**src/rtl/mem_ctrl.sv**
```systemverilog
// mem_ctrl -- byte-serial memory controller.
//
// Bridges two 32-bit requesters (instruction refill, load/store) onto an
// 8-bit RAM/IO bus. The load/store port wins arbitration. Each access is
// split into little-endian byte transactions at base+k. Read data is
// reassembled into a zero-extended word.
//
// Ports:
//   clk, rst              clock, synchronous active-high reset
//   rdy                   global ready; low freezes the controller
//   if_req/if_addr        instruction word read request (held until if_done)
//   if_flush              drops a pending or in-flight instruction read
//   if_done/if_data       one-cycle completion pulse and assembled word
//   ls_req/ls_we/ls_size  load/store request, direction, size (0=B,1=H,2/3=W)
//   ls_addr/ls_wdata      load/store byte address and store data
//   ls_done/ls_rdata      one-cycle completion pulse and load data
//   busy                  high whenever the controller is not idle
//   mem_din/mem_dout      RAM/IO read byte / write byte
//   mem_a/mem_wr          RAM/IO byte address / write strobe
//
// Bus timing: the RAM returns the byte for the address driven in cycle c
// during cycle c+1. Reads are therefore pipelined one byte deep.

module mem_ctrl #(
    parameter int ADDR_W = 32,
    parameter int DATA_W = 32
) (
    input  logic              clk,
    input  logic              rst,
    input  logic              rdy,
    input  logic              if_req,
    input  logic [ADDR_W-1:0] if_addr,
    input  logic              if_flush,
    output logic              if_done,
    output logic [DATA_W-1:0] if_data,
    input  logic              ls_req,
    input  logic              ls_we,
    input  logic [1:0]        ls_size,
    input  logic [ADDR_W-1:0] ls_addr,
    input  logic [DATA_W-1:0] ls_wdata,
    output logic              ls_done,
    output logic [DATA_W-1:0] ls_rdata,
    output logic              busy,
    input  logic [7:0]        mem_din,
    output logic [7:0]        mem_dout,
    output logic [ADDR_W-1:0] mem_a,
    output logic              mem_wr
);

    localparam int LANES = DATA_W / 8;
    localparam int IDX_W = $clog2(LANES);
    localparam int CNT_W = IDX_W + 1;

    typedef enum logic [1:0] {IDLE, READ, WRITE, DONE} state_t;

    state_t             state_reg;
    logic [ADDR_W-1:0]  base_reg;
    logic [DATA_W-1:0]  wdata_reg;
    logic [DATA_W-1:0]  buf_reg;
    logic [DATA_W-1:0]  if_data_reg;
    logic [DATA_W-1:0]  ls_rdata_reg;
    logic [CNT_W-1:0]   last_reg;    // index of the final byte (N-1)
    logic [CNT_W-1:0]   cnt_reg;     // read: bytes sampled; write: current byte
    logic               pend_reg;    // read: byte cnt_reg was addressed last cycle
    logic               is_if_reg;
    logic               resume_reg;  // previous cycle had rdy low

    logic [CNT_W-1:0]   ahead;
    logic [CNT_W-1:0]   drive_idx;
    logic [DATA_W-1:0]  buf_next;
    logic [7:0]         wbytes [LANES];

    // Byte lanes: store data slices and read-data merge of the sampled byte.
    genvar gi;
    generate
        for (gi = 0; gi < LANES; gi++) begin : g_lane
            assign wbytes[gi] = wdata_reg[8*gi +: 8];
            assign buf_next[8*gi +: 8] = (cnt_reg == CNT_W'(gi)) ? mem_din
                                                                 : buf_reg[8*gi +: 8];
        end
    endgenerate

    // Next read address index: one ahead of the oldest unsampled byte,
    // clamped at the last byte so nothing past base+N-1 is ever addressed.
    // In the first cycle after a stall the oldest unsampled byte is
    // addressed again, since its earlier response was not captured.
    assign ahead = cnt_reg + CNT_W'(pend_reg);

    always_comb begin
        drive_idx = '0;
        if (state_reg == READ) begin
            if (rdy && resume_reg)
                drive_idx = cnt_reg;
            else if (ahead > last_reg)
                drive_idx = last_reg;
            else
                drive_idx = ahead;
        end else if (state_reg == WRITE) begin
            drive_idx = cnt_reg;
        end
    end

    assign mem_a    = (state_reg == READ || state_reg == WRITE)
                      ? base_reg + ADDR_W'(drive_idx) : '0;
    assign mem_dout = (state_reg == WRITE) ? wbytes[cnt_reg[IDX_W-1:0]] : 8'h00;
    assign mem_wr   = (state_reg == WRITE) && rdy;
    assign busy     = (state_reg != IDLE);
    assign if_done  = (state_reg == DONE) && is_if_reg && rdy && !if_flush;
    assign ls_done  = (state_reg == DONE) && !is_if_reg && rdy;
    assign if_data  = if_data_reg;
    assign ls_rdata = ls_rdata_reg;

    always_ff @(posedge clk) begin
        if (rst) begin
            state_reg    <= IDLE;
            base_reg     <= '0;
            wdata_reg    <= '0;
            buf_reg      <= '0;
            if_data_reg  <= '0;
            ls_rdata_reg <= '0;
            last_reg     <= '0;
            cnt_reg      <= '0;
            pend_reg     <= 1'b0;
            is_if_reg    <= 1'b0;
            resume_reg   <= 1'b0;
        end else begin
            resume_reg <= !rdy;
            if (rdy) begin
                case (state_reg)
                    IDLE: begin
                        cnt_reg  <= '0;
                        pend_reg <= 1'b0;
                        buf_reg  <= '0;
                        if (ls_req) begin
                            base_reg  <= ls_addr;
                            wdata_reg <= ls_wdata;
                            is_if_reg <= 1'b0;
                            case (ls_size)
                                2'd0:    last_reg <= CNT_W'(0);
                                2'd1:    last_reg <= CNT_W'(1);
                                default: last_reg <= CNT_W'(LANES - 1);
                            endcase
                            state_reg <= ls_we ? WRITE : READ;
                        end else if (if_req && !if_flush) begin
                            base_reg  <= if_addr;
                            is_if_reg <= 1'b1;
                            last_reg  <= CNT_W'(LANES - 1);
                            state_reg <= READ;
                        end
                    end
                    READ: begin
                        if (is_if_reg && if_flush) begin
                            state_reg <= IDLE;
                            pend_reg  <= 1'b0;
                        end else if (resume_reg) begin
                            // Re-addressing the oldest byte; nothing valid to sample.
                            pend_reg <= 1'b1;
                        end else begin
                            if (pend_reg) begin
                                buf_reg <= buf_next;
                                cnt_reg <= cnt_reg + 1'b1;
                                if (cnt_reg == last_reg) begin
                                    state_reg <= DONE;
                                    if (is_if_reg)
                                        if_data_reg <= buf_next;
                                    else
                                        ls_rdata_reg <= buf_next;
                                end
                            end
                            pend_reg <= (ahead <= last_reg);
                        end
                    end
                    WRITE: begin
                        // A stalled byte was not strobed, so it simply repeats here.
                        if (cnt_reg == last_reg)
                            state_reg <= DONE;
                        else
                            cnt_reg <= cnt_reg + 1'b1;
                    end
                    default: begin
                        state_reg <= IDLE;
                    end
                endcase
            end
        end
    end

endmodule

```
**config.mk**
```make
export PLATFORM = asap7
export DESIGN_NAME = mem_ctrl
export DESIGN_NICKNAME = d
export VERILOG_FILES = /design/src/rtl/mem_ctrl.sv
export SDC_FILE = /design/constraint.sdc
export NUM_CORES = 1
export LEC_CHECK = 0
export BUFFER_PORTS_ARGS = -buffer_cell BUFx2_ASAP7_75t_R
export CAP_MARGIN = 5
export CORE_AREA = 1 1 18.9 17.3
export CORNER = WC
export DETAILED_ROUTE_END_ITERATION = 12
export DIE_AREA = 0 0 19.9 18.3
export PLACE_DENSITY = 0.86
export RECOVER_POWER = 50
export SLEW_MARGIN = 20
export SYNTH_ARGS = -nofsm -noshare
export SYNTH_HDL_FRONTEND = slang
export SYNTH_SLANG_ARGS = --single-unit
export TNS_END_PERCENT = 50
```
**constraint.sdc**
```tcl
# times in ps, capacitances in fF
create_clock -name clk -period 840 [get_ports clk]
set_clock_uncertainty 10 [all_clocks]
set_input_delay 84 -clock clk [delete_from_list [all_inputs] [get_ports clk]]
set_output_delay 84 -clock clk [all_outputs]
set_load 2 [all_outputs]
```
======== Word-level counts from Yosys, hierarchy flattened ========
Index checks and enable logic that the tools add are counted.
word-level totals
  bits in registers ....................... 171
  output and inout bits ................... 108
  input bits .............................. 113
  logic and storage cells ................. 104
cells by class
  add/sub/neg operators ................... 3
  muxes and demuxes ....................... 40
  reductions and logical operators ........ 28
  bitwise operators ....................... 4
  equality and inequality tests ........... 15
  magnitude comparators ................... 3
operators with widths
  operator              count
  $mux W32              6
  $pmux W32 S2          1
  $mux W8               7
  $add A32 B3 Y32       1
  $mux W3               10
  $bmux W8 S2           1
  $mux W2               7
  $reduce_and A7 Y1     2
  $logic_and A1 B1 Y1   9
  $pmux W3 S3           1
  $ne A2 B2 Y1 const B  4
  $eq A3 B2 Y1 const B  2
  $ne A3 B2 Y1 const B  2
  $pmux W2 S3           1
  $reduce_and A3 Y1     2
  $reduce_and A6 Y1     1
  $reduce_bool A2 Y1    3
  $reduce_and A5 Y1     1
  $eq A2 B1 Y1 const B  2
  $eq A2 B2 Y1 const B  2
  $logic_not A2 Y1      2
  $mux W1               4
  $pmux W2 S2           1
  $reduce_and A4 Y1     1
  other kinds (16)      20

======== Depth between registers and ports, before layout ========
Gate-level depths: netlist of run 1.
  depth after elaboration ................. 7
  gate-level depth with buffers ........... 15
  mapped depth without buffers ............ 14

======== Worst setup path after synthesis of run 1 ========
Ideal clock, no wire load.
  kind .................................... reg-to-output
  from .................................... register cnt_reg[0]
  to ...................................... output mem_a[26]
  path slack .............................. -47.4 ps
  path buffers ............................ 1
  data arrival time ....................... 793.4 ps
  stages on the path, launching flop included .. 16
  required time ........................... 746.0 ps
  cells stage by stage .................... DFFHQNx1 -> BUFx2 -> NOR2x1 -> AO32x1 -> AOI21x1 -> OR2x2 -> AND3x1 -> INVx1 -> FAx1 -> INVx1 -> MAJx2 -> OR4x1 -> OR5x1 -> OR5x1 -> XOR2x2 -> AND2x4
between the ends
  longest elaborated chain between the ends .. 7
  elaborated cells between the ends (all ways) .. 8
  those cells by class .................... 2 x add/sub; 1 x order compare; 5 x mux
RTL lines
  what                      RTL line  text
  start: declaration        63        logic [CNT_W-1:0] cnt_reg;
  start signal: assignment  161       cnt_reg <= cnt_reg + 1'b1;
  start signal: assignment  178       cnt_reg <= cnt_reg + 1'b1;
  $add A3 B1 Y3             87        assign ahead = cnt_reg + CNT_W'(pend_reg);
  $gt A3 B3 Y1              94        else if (ahead > last_reg)
  $mux W3                   94
  $mux W3                   92        if (rdy && resume_reg)
  $mux W3 *                 91        if (state_reg == READ) begin
  $add A32 B3 Y32 *         104       ? base_reg + ADDR_W'(drive_idx) : '0;
  $mux W32 *                104
  end: declaration          46        output logic [ADDR_W-1:0] mem_a,
Mark *: on every way between the ends. The rest lies on a longest branch, timed or not.

======== Worst setup path after layout of run 1 ========
  from .................................... register cnt_reg[0]
  to ...................................... output mem_a[30]
The elaborated chain is that of the path after synthesis.

==> flow_metrics.tcl, run 1 <==
set metrics [dict create \
    status "finished with violations" \
    violations "setup timing" \
    post-route-util_pct 57.45 \
    yosys.area.top_type "DFFHQNx1" \
    avgSynthCellArea_sq_um 0.1175 \
    ios 221 \
    min_period_over_period_pct 119.4 \
    instances_no_fill 1506 \
    grt_overflow_total 0 \
    cts_buffer_depth 2 \
    port_buffers 220 \
    tritoncts "built" \
    m2_length_mm 1.137 \
    grt_usage_pct 10.43 \
    clock_latency_ps 126 \
    critPathKind "flip-flop to output pin" \
    synth_area_leaders "DFFHQNx1 34%, OA211x2 12%, BUFx2 9.8%, AO21x1 7.2%, NAND2x1 6.8%" \
    ys_seq_area_share_pct 34.18 \
    synth-seq-cells 170 \
    synthArstFlopShare_pct 0 \
    max_freq_ghz 0.9970 \
    numClockSinks 170 \
    dr_total_vias 11060 \
    h-tree-depth 4 \
    dp_cells 1430 \
    hold_viol 0 \
    synth_compound_area_share_pct 28.26 \
    clk_pin_slew_ps 29 \
    synthFlopType "DFFHQNx1" \
    p_per_area_mw_per_mm2 2848 \
    synth-simple-area-share_pct 20.89 \
    multiInputGateArea_sq_um 74.64 \
    drt_iter0_drc 265 \
    syn-num-nets 1348 \
    post_dp_cell_area_sq_um 154.3 \
    slowest_stage "DFFHQNx1" \
    filler_cell_count 1378 \
    wl_m4_um 468 \
    drive_gt1_share_pct 44.30 \
    start_kind "flip-flop" \
    path_cells "OR2x2 > MAJx2 > AO221x1 > AO21x1 > NOR2x1 > INVx2 > FAx1 > INVx1 > MAJx2 > OR4x1 > OR5x1 > OR5x1 > XOR2x2 > AND2x4 > BUFx6f" \
    cts_buffers 17 \
    synth_top_area_share_pct 34.18 \
    yosysWarnings 1 \
    ys_types 33 \
    final_nets 1487 \
    synthAdderAreaFrac_pct 0.6836 \
    fin_area_sq_um 166.3 \
    fin_crit_ps 1003 \
    grt_max_degree 82 \
    critPathMaxStageDelay_ps 108 \
    chipHeight_um 18.30 \
    crit_family "simple AND/OR/NAND/NOR gates" \
    p_leak_nw 2330 \
    fp.coreArea_sq_um 289.6 \
    grt_pass1_vias 10400 \
    rows 60 \
    die_x_um 19.90 \
    die_area_sq_um 364.2 \
    drt-wirelength-per-cell_um 2.111 \
    rsz0062_at_grt "true" \
    num_antenna_cells 0 \
    cp-end-kind "output pin" \
    fin_tns_setup_ps -688.2 \
    syn_to_final_growth_pct 14.70 \
    clock-root-buffer "BUFx4" \
    syn-cell-area_sq_um 145.0 \
    viasPerCell 7.347 \
    setup_viol 20 \
    slew_viol_final 0 \
    remaining_drc_errors 0 \
    hpwl_mm 2.258 \
    grt_pass1_wl_mm 5.031 \
    gp_congestion 0.5592 \
    wl_mm 3.179 \
    drtAntennaViolNets 0 \
    worst_slew_pin_slew_ps 282.4 \
    path_buf_inv 3 \
    finalWorstSetupSlack_ps -163.0 \
    vdd_ir_drop_max_mv 1.359 \
    max-cap-violations 0 \
    crit_arrival_ps 909 \
    synth_comb_area_leader "compound AO/OA/AOI/OAI gates" \
    crit_path_max_fanout 5 \
    first_pass_iters 4 \
    initial_core_util_pct 50.09 \
    hold_path_class "input pin to flip-flop" \
    syn-instance-count 1234 \
    cp.required_ps 746 \
    slew_headroom_pct 11.75 \
    seq_area_sq_um 49.60 \
    synth_xor_area_share_pct 1.548 \
    wl_m3_mm 1.484 \
]
[what timing repair did]
item,in CTS,in global routing
gates cloned,1,0
setup endpoints to repair,17,26
pin swaps,7,8
gates resized for setup,17,17
hold buffers,32,0
endpoints found under the hold margin,32,0
setup buffers,8,2
[cell type report]
class | count | share of cell area [%]
repair buffers | 316 | 14.59
clock inverters | 14 | 2.375
inverters | 148 | 3.953
flip-flops and latches | 170 | 29.82
clock buffers | 18 | 2.288
well taps | 120 | 2.104
multi-input cells | 720 | 44.87
[kinds of logic (layout without fill, tap and decap cells)]
family | count (synthesis) | in the layout
xor+xnor | 14 | 14
simple gates | 334 | 334
buf+inv | 344 | 496
fa+ha+maj | 7 | 7
flops | 170 | 170
compound gates | 365 | 365
[worst reg2reg max path, delay by kind of cell, from the launching register on]
family / cells / stage delay [ps]
simple gates: 3 / 151
flops: 1 / 108
compound gates: 1 / 87
xor+xnor: 1 / 45
buf+inv: 3 / 248
[through the flow]
stage          setup slack [ps]  power (mW)  hold WS, ps
2_1_floorplan            -6.759      0.2843        72.47
3_3_place_gp             -32.79      0.2983        75.44
3_5_place_dp             -39.95      0.2993        75.98
4_1_cts                  -162.8      0.4728        3.377
5_1_grt                  -190.7      0.4858        1.159
6_report                 -163.0      0.4737        6.145
[metal layers]
layer / GRT usage (%) / up-vias / share of wire [%]
M7: 0 / - / 0
M6: 0 / 0 / 0
M5: 2.381 / 0 / 2.8
M4: 4.238 / 114 / 15
M3: 19.91 / 834 / 47
M2: 24.71 / 5776 / 36
M1: - / 4340 / -
[Yosys cell counts (all sizes together), types with 2 or more instances]
| cell type | instances |
|---|---|
| BUF | 196 |
| DFFHQN | 170 |
| OA211 | 152 |
| INV | 148 |
| AO21 | 120 |
| NAND2 | 113 |
| NOR2 | 82 |
| AND2 | 54 |
| AOI211 | 33 |
| OA21 | 24 |
| OR3 | 23 |
| AND3 | 22 |
| OAI21 | 14 |
| OR5 | 13 |
| OR4 | 11 |
| AOI21 | 10 |
| XNOR2 | 8 |
| OR2 | 7 |
| MAJ | 6 |
| XOR2 | 6 |
| AO32 | 5 |
| AND4 | 4 |
| NOR3 | 3 |
| AO221 | 2 |
| AOI22 | 2 |
| NAND3 | 2 |
[cells in the final DEF, fill, tap and decap left out, types with 23 or more instances in the layout]
cell	Yosys	routed
OA211x2	152	152
BUFx2	194	285
AOI211x1	33	33
OA21x2	24	24
NAND2x1	113	113
INVx1	147	144
AO21x1	120	120
DFFHQNx1	170	168
OR3x1	23	23
NOR2x1	82	81
AND2x2	52	51
[report_power, final]
part           internal (mW)  total (mW)  switching (mW)  leakage [nW]
Sequential             0.201       0.211         0.00930           442
Combinational         0.0406      0.0867          0.0443          1770
Clock                 0.0873       0.176          0.0888           114
[final timing paths]
path | startpoint | endpoint | slack [ps] | cells past startpoint
max | cnt_reg[0] | mem_a[30] | -163 | 15
max reg2reg | cnt_reg[0] | ls_rdata[29] | 182 | 8
min | if_addr[27] | base_reg[27] | 6 | 4
min reg2reg | base_reg[31] | base_reg[31] | 75 | 1
Power figures use the tool's default switching activity.
==> inputs of run 2 (changes only) <==
--- a/config.mk
+++ b/config.mk
@@ -5,12 +5,15 @@
 export SDC_FILE = /design/constraint.sdc
 export NUM_CORES = 1
 export LEC_CHECK = 0
+export ABC_AREA = 1
+export ABC_CLOCK_PERIOD_IN_PS = 840
 export BUFFER_PORTS_ARGS = -buffer_cell BUFx2_ASAP7_75t_R
 export CAP_MARGIN = 5
 export CORE_AREA = 1 1 18.9 17.3
 export CORNER = WC
 export DETAILED_ROUTE_END_ITERATION = 12
 export DIE_AREA = 0 0 19.9 18.3
+export HOLD_SLACK_MARGIN = 6.0
 export PLACE_DENSITY = 0.86
 export RECOVER_POWER = 50
 export SLEW_MARGIN = 20
==> run 2 against run 1 <==
The run still ends with setup timing unresolved. Worst setup slack better by 140 ps. Critical path depth stayed put. Fmax grew 16%. Largest power group unchanged. Critical path type unchanged.
==> flow_metrics.tcl, run 2 <==
set metrics [dict create \
    gp_congestion 0.5894 \
    viasPerCell 7.445 \
    status "finished with violations" \
    drt_iter0_drc 250 \
    start_kind "flip-flop" \
    max_freq_ghz 1.159 \
    rows 60 \
    cts_buffers 17 \
    whs_ps 14.42 \
    synth-seq-cells 170 \
    syn-instance-count 1252 \
    slew_viol_final 0 \
    vdd_ir_drop_max_mv 1.932 \
    grt_pass1_vias 10280 \
    setup_viol 16 \
    grt_max_degree 98 \
    synth_area_leaders "DFFHQNx1 34%, BUFx2 8.6%, OA211x2 8.1%, NAND2x1 6.2%, OA21x2 5.8%" \
    hold_viol 0 \
    numClockSinks 170 \
    grt_pass1_wl_mm 5.093 \
    pre_cts_slack_ps 27.00 \
    final_common_cell "BUFx2" \
    yosysMostFrequentCell "INVx1" \
    p_leak_nw 2302 \
    cts_buffer_depth 2 \
    crit_end "mem_a[30]" \
    p_per_area_mw_per_mm2 3019 \
    rsz0062_at_grt "true" \
    min_period_over_period_pct 102.7 \
    cpMostUsedCell "AOI21x1" \
    synthArstFlopShare_pct 0 \
    critPathKind "flip-flop to output pin" \
    avgSynthCellArea_sq_um 0.1158 \
    chipHeight_um 18.30 \
    syn-cell-area_sq_um 145.0 \
    ios 221 \
    yosysWarnings 1 \
    reg2reg_slack_ps 200 \
    startpoint "cnt_reg[0]" \
    die_area_sq_um 364.2 \
    crit_arrival_ps 769 \
    slowest_stage "DFFHQNx2" \
    initial_core_util_pct 50.06 \
    layout_common_cells "276 x BUFx2, 173 x INVx1, 168 x DFFHQNx1" \
    reg2reg_depth 10 \
    yosys.area.top_type "DFFHQNx1" \
    cp-end-kind "output pin" \
    ys_seq_area_share_pct 34.20 \
    violations "setup timing" \
    first_pass_iters 4 \
    grt_usage_pct 10.70 \
    fin_crit_ps 862.6 \
    worstReg2RegStart "state_reg[0]" \
    clk_pin_slew_ps 29 \
    max-cap-violations 0 \
    num_antenna_cells 0 \
    h-tree-depth 4 \
    cp.required_ps 746 \
    cp.depth 15 \
    die_x_um 19.90 \
    tritoncts "built" \
    path_cells "INVx3 > AOI21x1 > NOR2x1 > OAI21x1 > NAND2x1 > AOI21x1 > AOI21x1 > NAND2x1 > FAx1 > AO21x1 > NAND2x1 > OR3x1 > OR3x1 > AOI21x1 > BUFx3" \
    dr_total_vias 11490 \
    drive_gt1_share_pct 46.87 \
    drtAntennaViolNets 0 \
    fin_tns_setup_ps -123.6 \
    synthFlopType "DFFHQNx1" \
    grt_overflow_total 0 \
    port_buffers 220 \
    ys_top_cells_by_count "177 x INVx1, 171 x BUFx2, 170 x DFFHQNx1" \
    ys_types 31 \
    crit_family "simple AND/OR/NAND/NOR gates" \
    clock_latency_ps 131 \
    finalWorstSetupSlack_ps -22.64 \
    hold_path_class "input pin to flip-flop" \
    synth_top_area_share_pct 34.20 \
    timing.rr.end "if_data[28]" \
    path_buf_inv 2 \
    clock-root-buffer "BUFx4" \
    final_nets 1524 \
    syn_to_final_growth_pct 16.28 \
    remaining_drc_errors 0 \
    fp.coreArea_sq_um 289.6 \
    syn-num-nets 1366 \
    slew_headroom_pct 28.02 \
    hpwl_mm 2.316 \
    drt-wirelength-per-cell_um 2.157 \
    wl_mm 3.328 \
    worst_slew_pin_slew_ps 230.3 \
    critPathMaxStageDelay_ps 121 \
    crit_path_max_fanout 5 \
]
==> run 2: per-stage QoR <==
step           util (%)  std cells  cell area, sq um  total power, mW
2_1_floorplan         -       1252             145.0           0.3105
3_3_place_gp      52.79       1435             152.9           0.3215
3_5_place_dp      52.79       1435             152.9           0.3226
4_1_cts           57.34       1531             166.0           0.5044
5_1_grt           58.21       1543             168.6           0.5204
6_report          58.21       1543             168.6           0.5089
==> run 2: logic make-up after synthesis <==
group                    count (synthesis)  share of synthesized area [%]
AO/OA/AOI/OAI                          362                          27.18
buffers and inverters                  358                          14.67
AND/OR/NAND/NOR                        356                          23.25
flip-flops                             170                          34.20
XOR/XNOR                                 5                         0.5633
adder cells (fa/ha/maj)                  1                         0.1408
==> run 2: where the power goes <==
| group | internal, mW | switching (mW) |
|---|---|---|
| clock network | 0.0890 | 0.0931 |
| logic | 0.0524 | 0.0619 |
| registers | 0.202 | 0.00788 |
| total | 0.344 | 0.163 |
==> run 2: worst register-to-register path, stage delays in order (launching register included) <==
cell and delay [ps]:
DFFHQNx1 89, INVx2 31, NAND2x1 32, INVx1 26, AND3x1 43, BUFx2 97
AND3x1 70, NAND2x1 15, BUFx5 66, NAND2x1 88, OA211x2 46
==> run 2: timing repair <==
action / in CTS / in global routing
gates resized for setup: 15 / 33
setup buffers: 26 / 8
pin swaps: 11 / 25
setup endpoints to repair: 29 / 28
hold endpoints to repair: 36 / 0
hold buffers: 38 / 0
==> run 2: final cells by class <==
cell class / count / area, sq um
sequential: 170 / 49.60
fill: 1329 / 121.0
multi-input combinational: 724 / 75.06
clock inverter: 14 / 4.228
tap: 120 / 3.499
inverter: 182 / 8.136
timing repair buffer: 315 / 24.23
clock buffer: 18 / 3.805
==> run 2: worst min path at each step <==
stage                            from           end  slack [ps]  cells after the start
after floorplan                   rst    resume_reg          67                      1
after global placement    ls_rdata[6]   ls_rdata[6]          90                      2
after detailed placement  ls_rdata[2]   ls_rdata[2]          90                      2
after CTS                         rst  state_reg[1]          13                      4
after global routing              rst  state_reg[1]          11                      4
final                             rst  state_reg[1]          14                      4
==> run 2: routing by layer <==
metal	track usage [%]	vias to the layer above	wire, um
M2	25.74	5991	1195
M1	-	4394	-
M4	4.140	151	484
M6	0	0	0
M3	20.03	952	1532
M5	2.758	0	116
M7	0	-	0
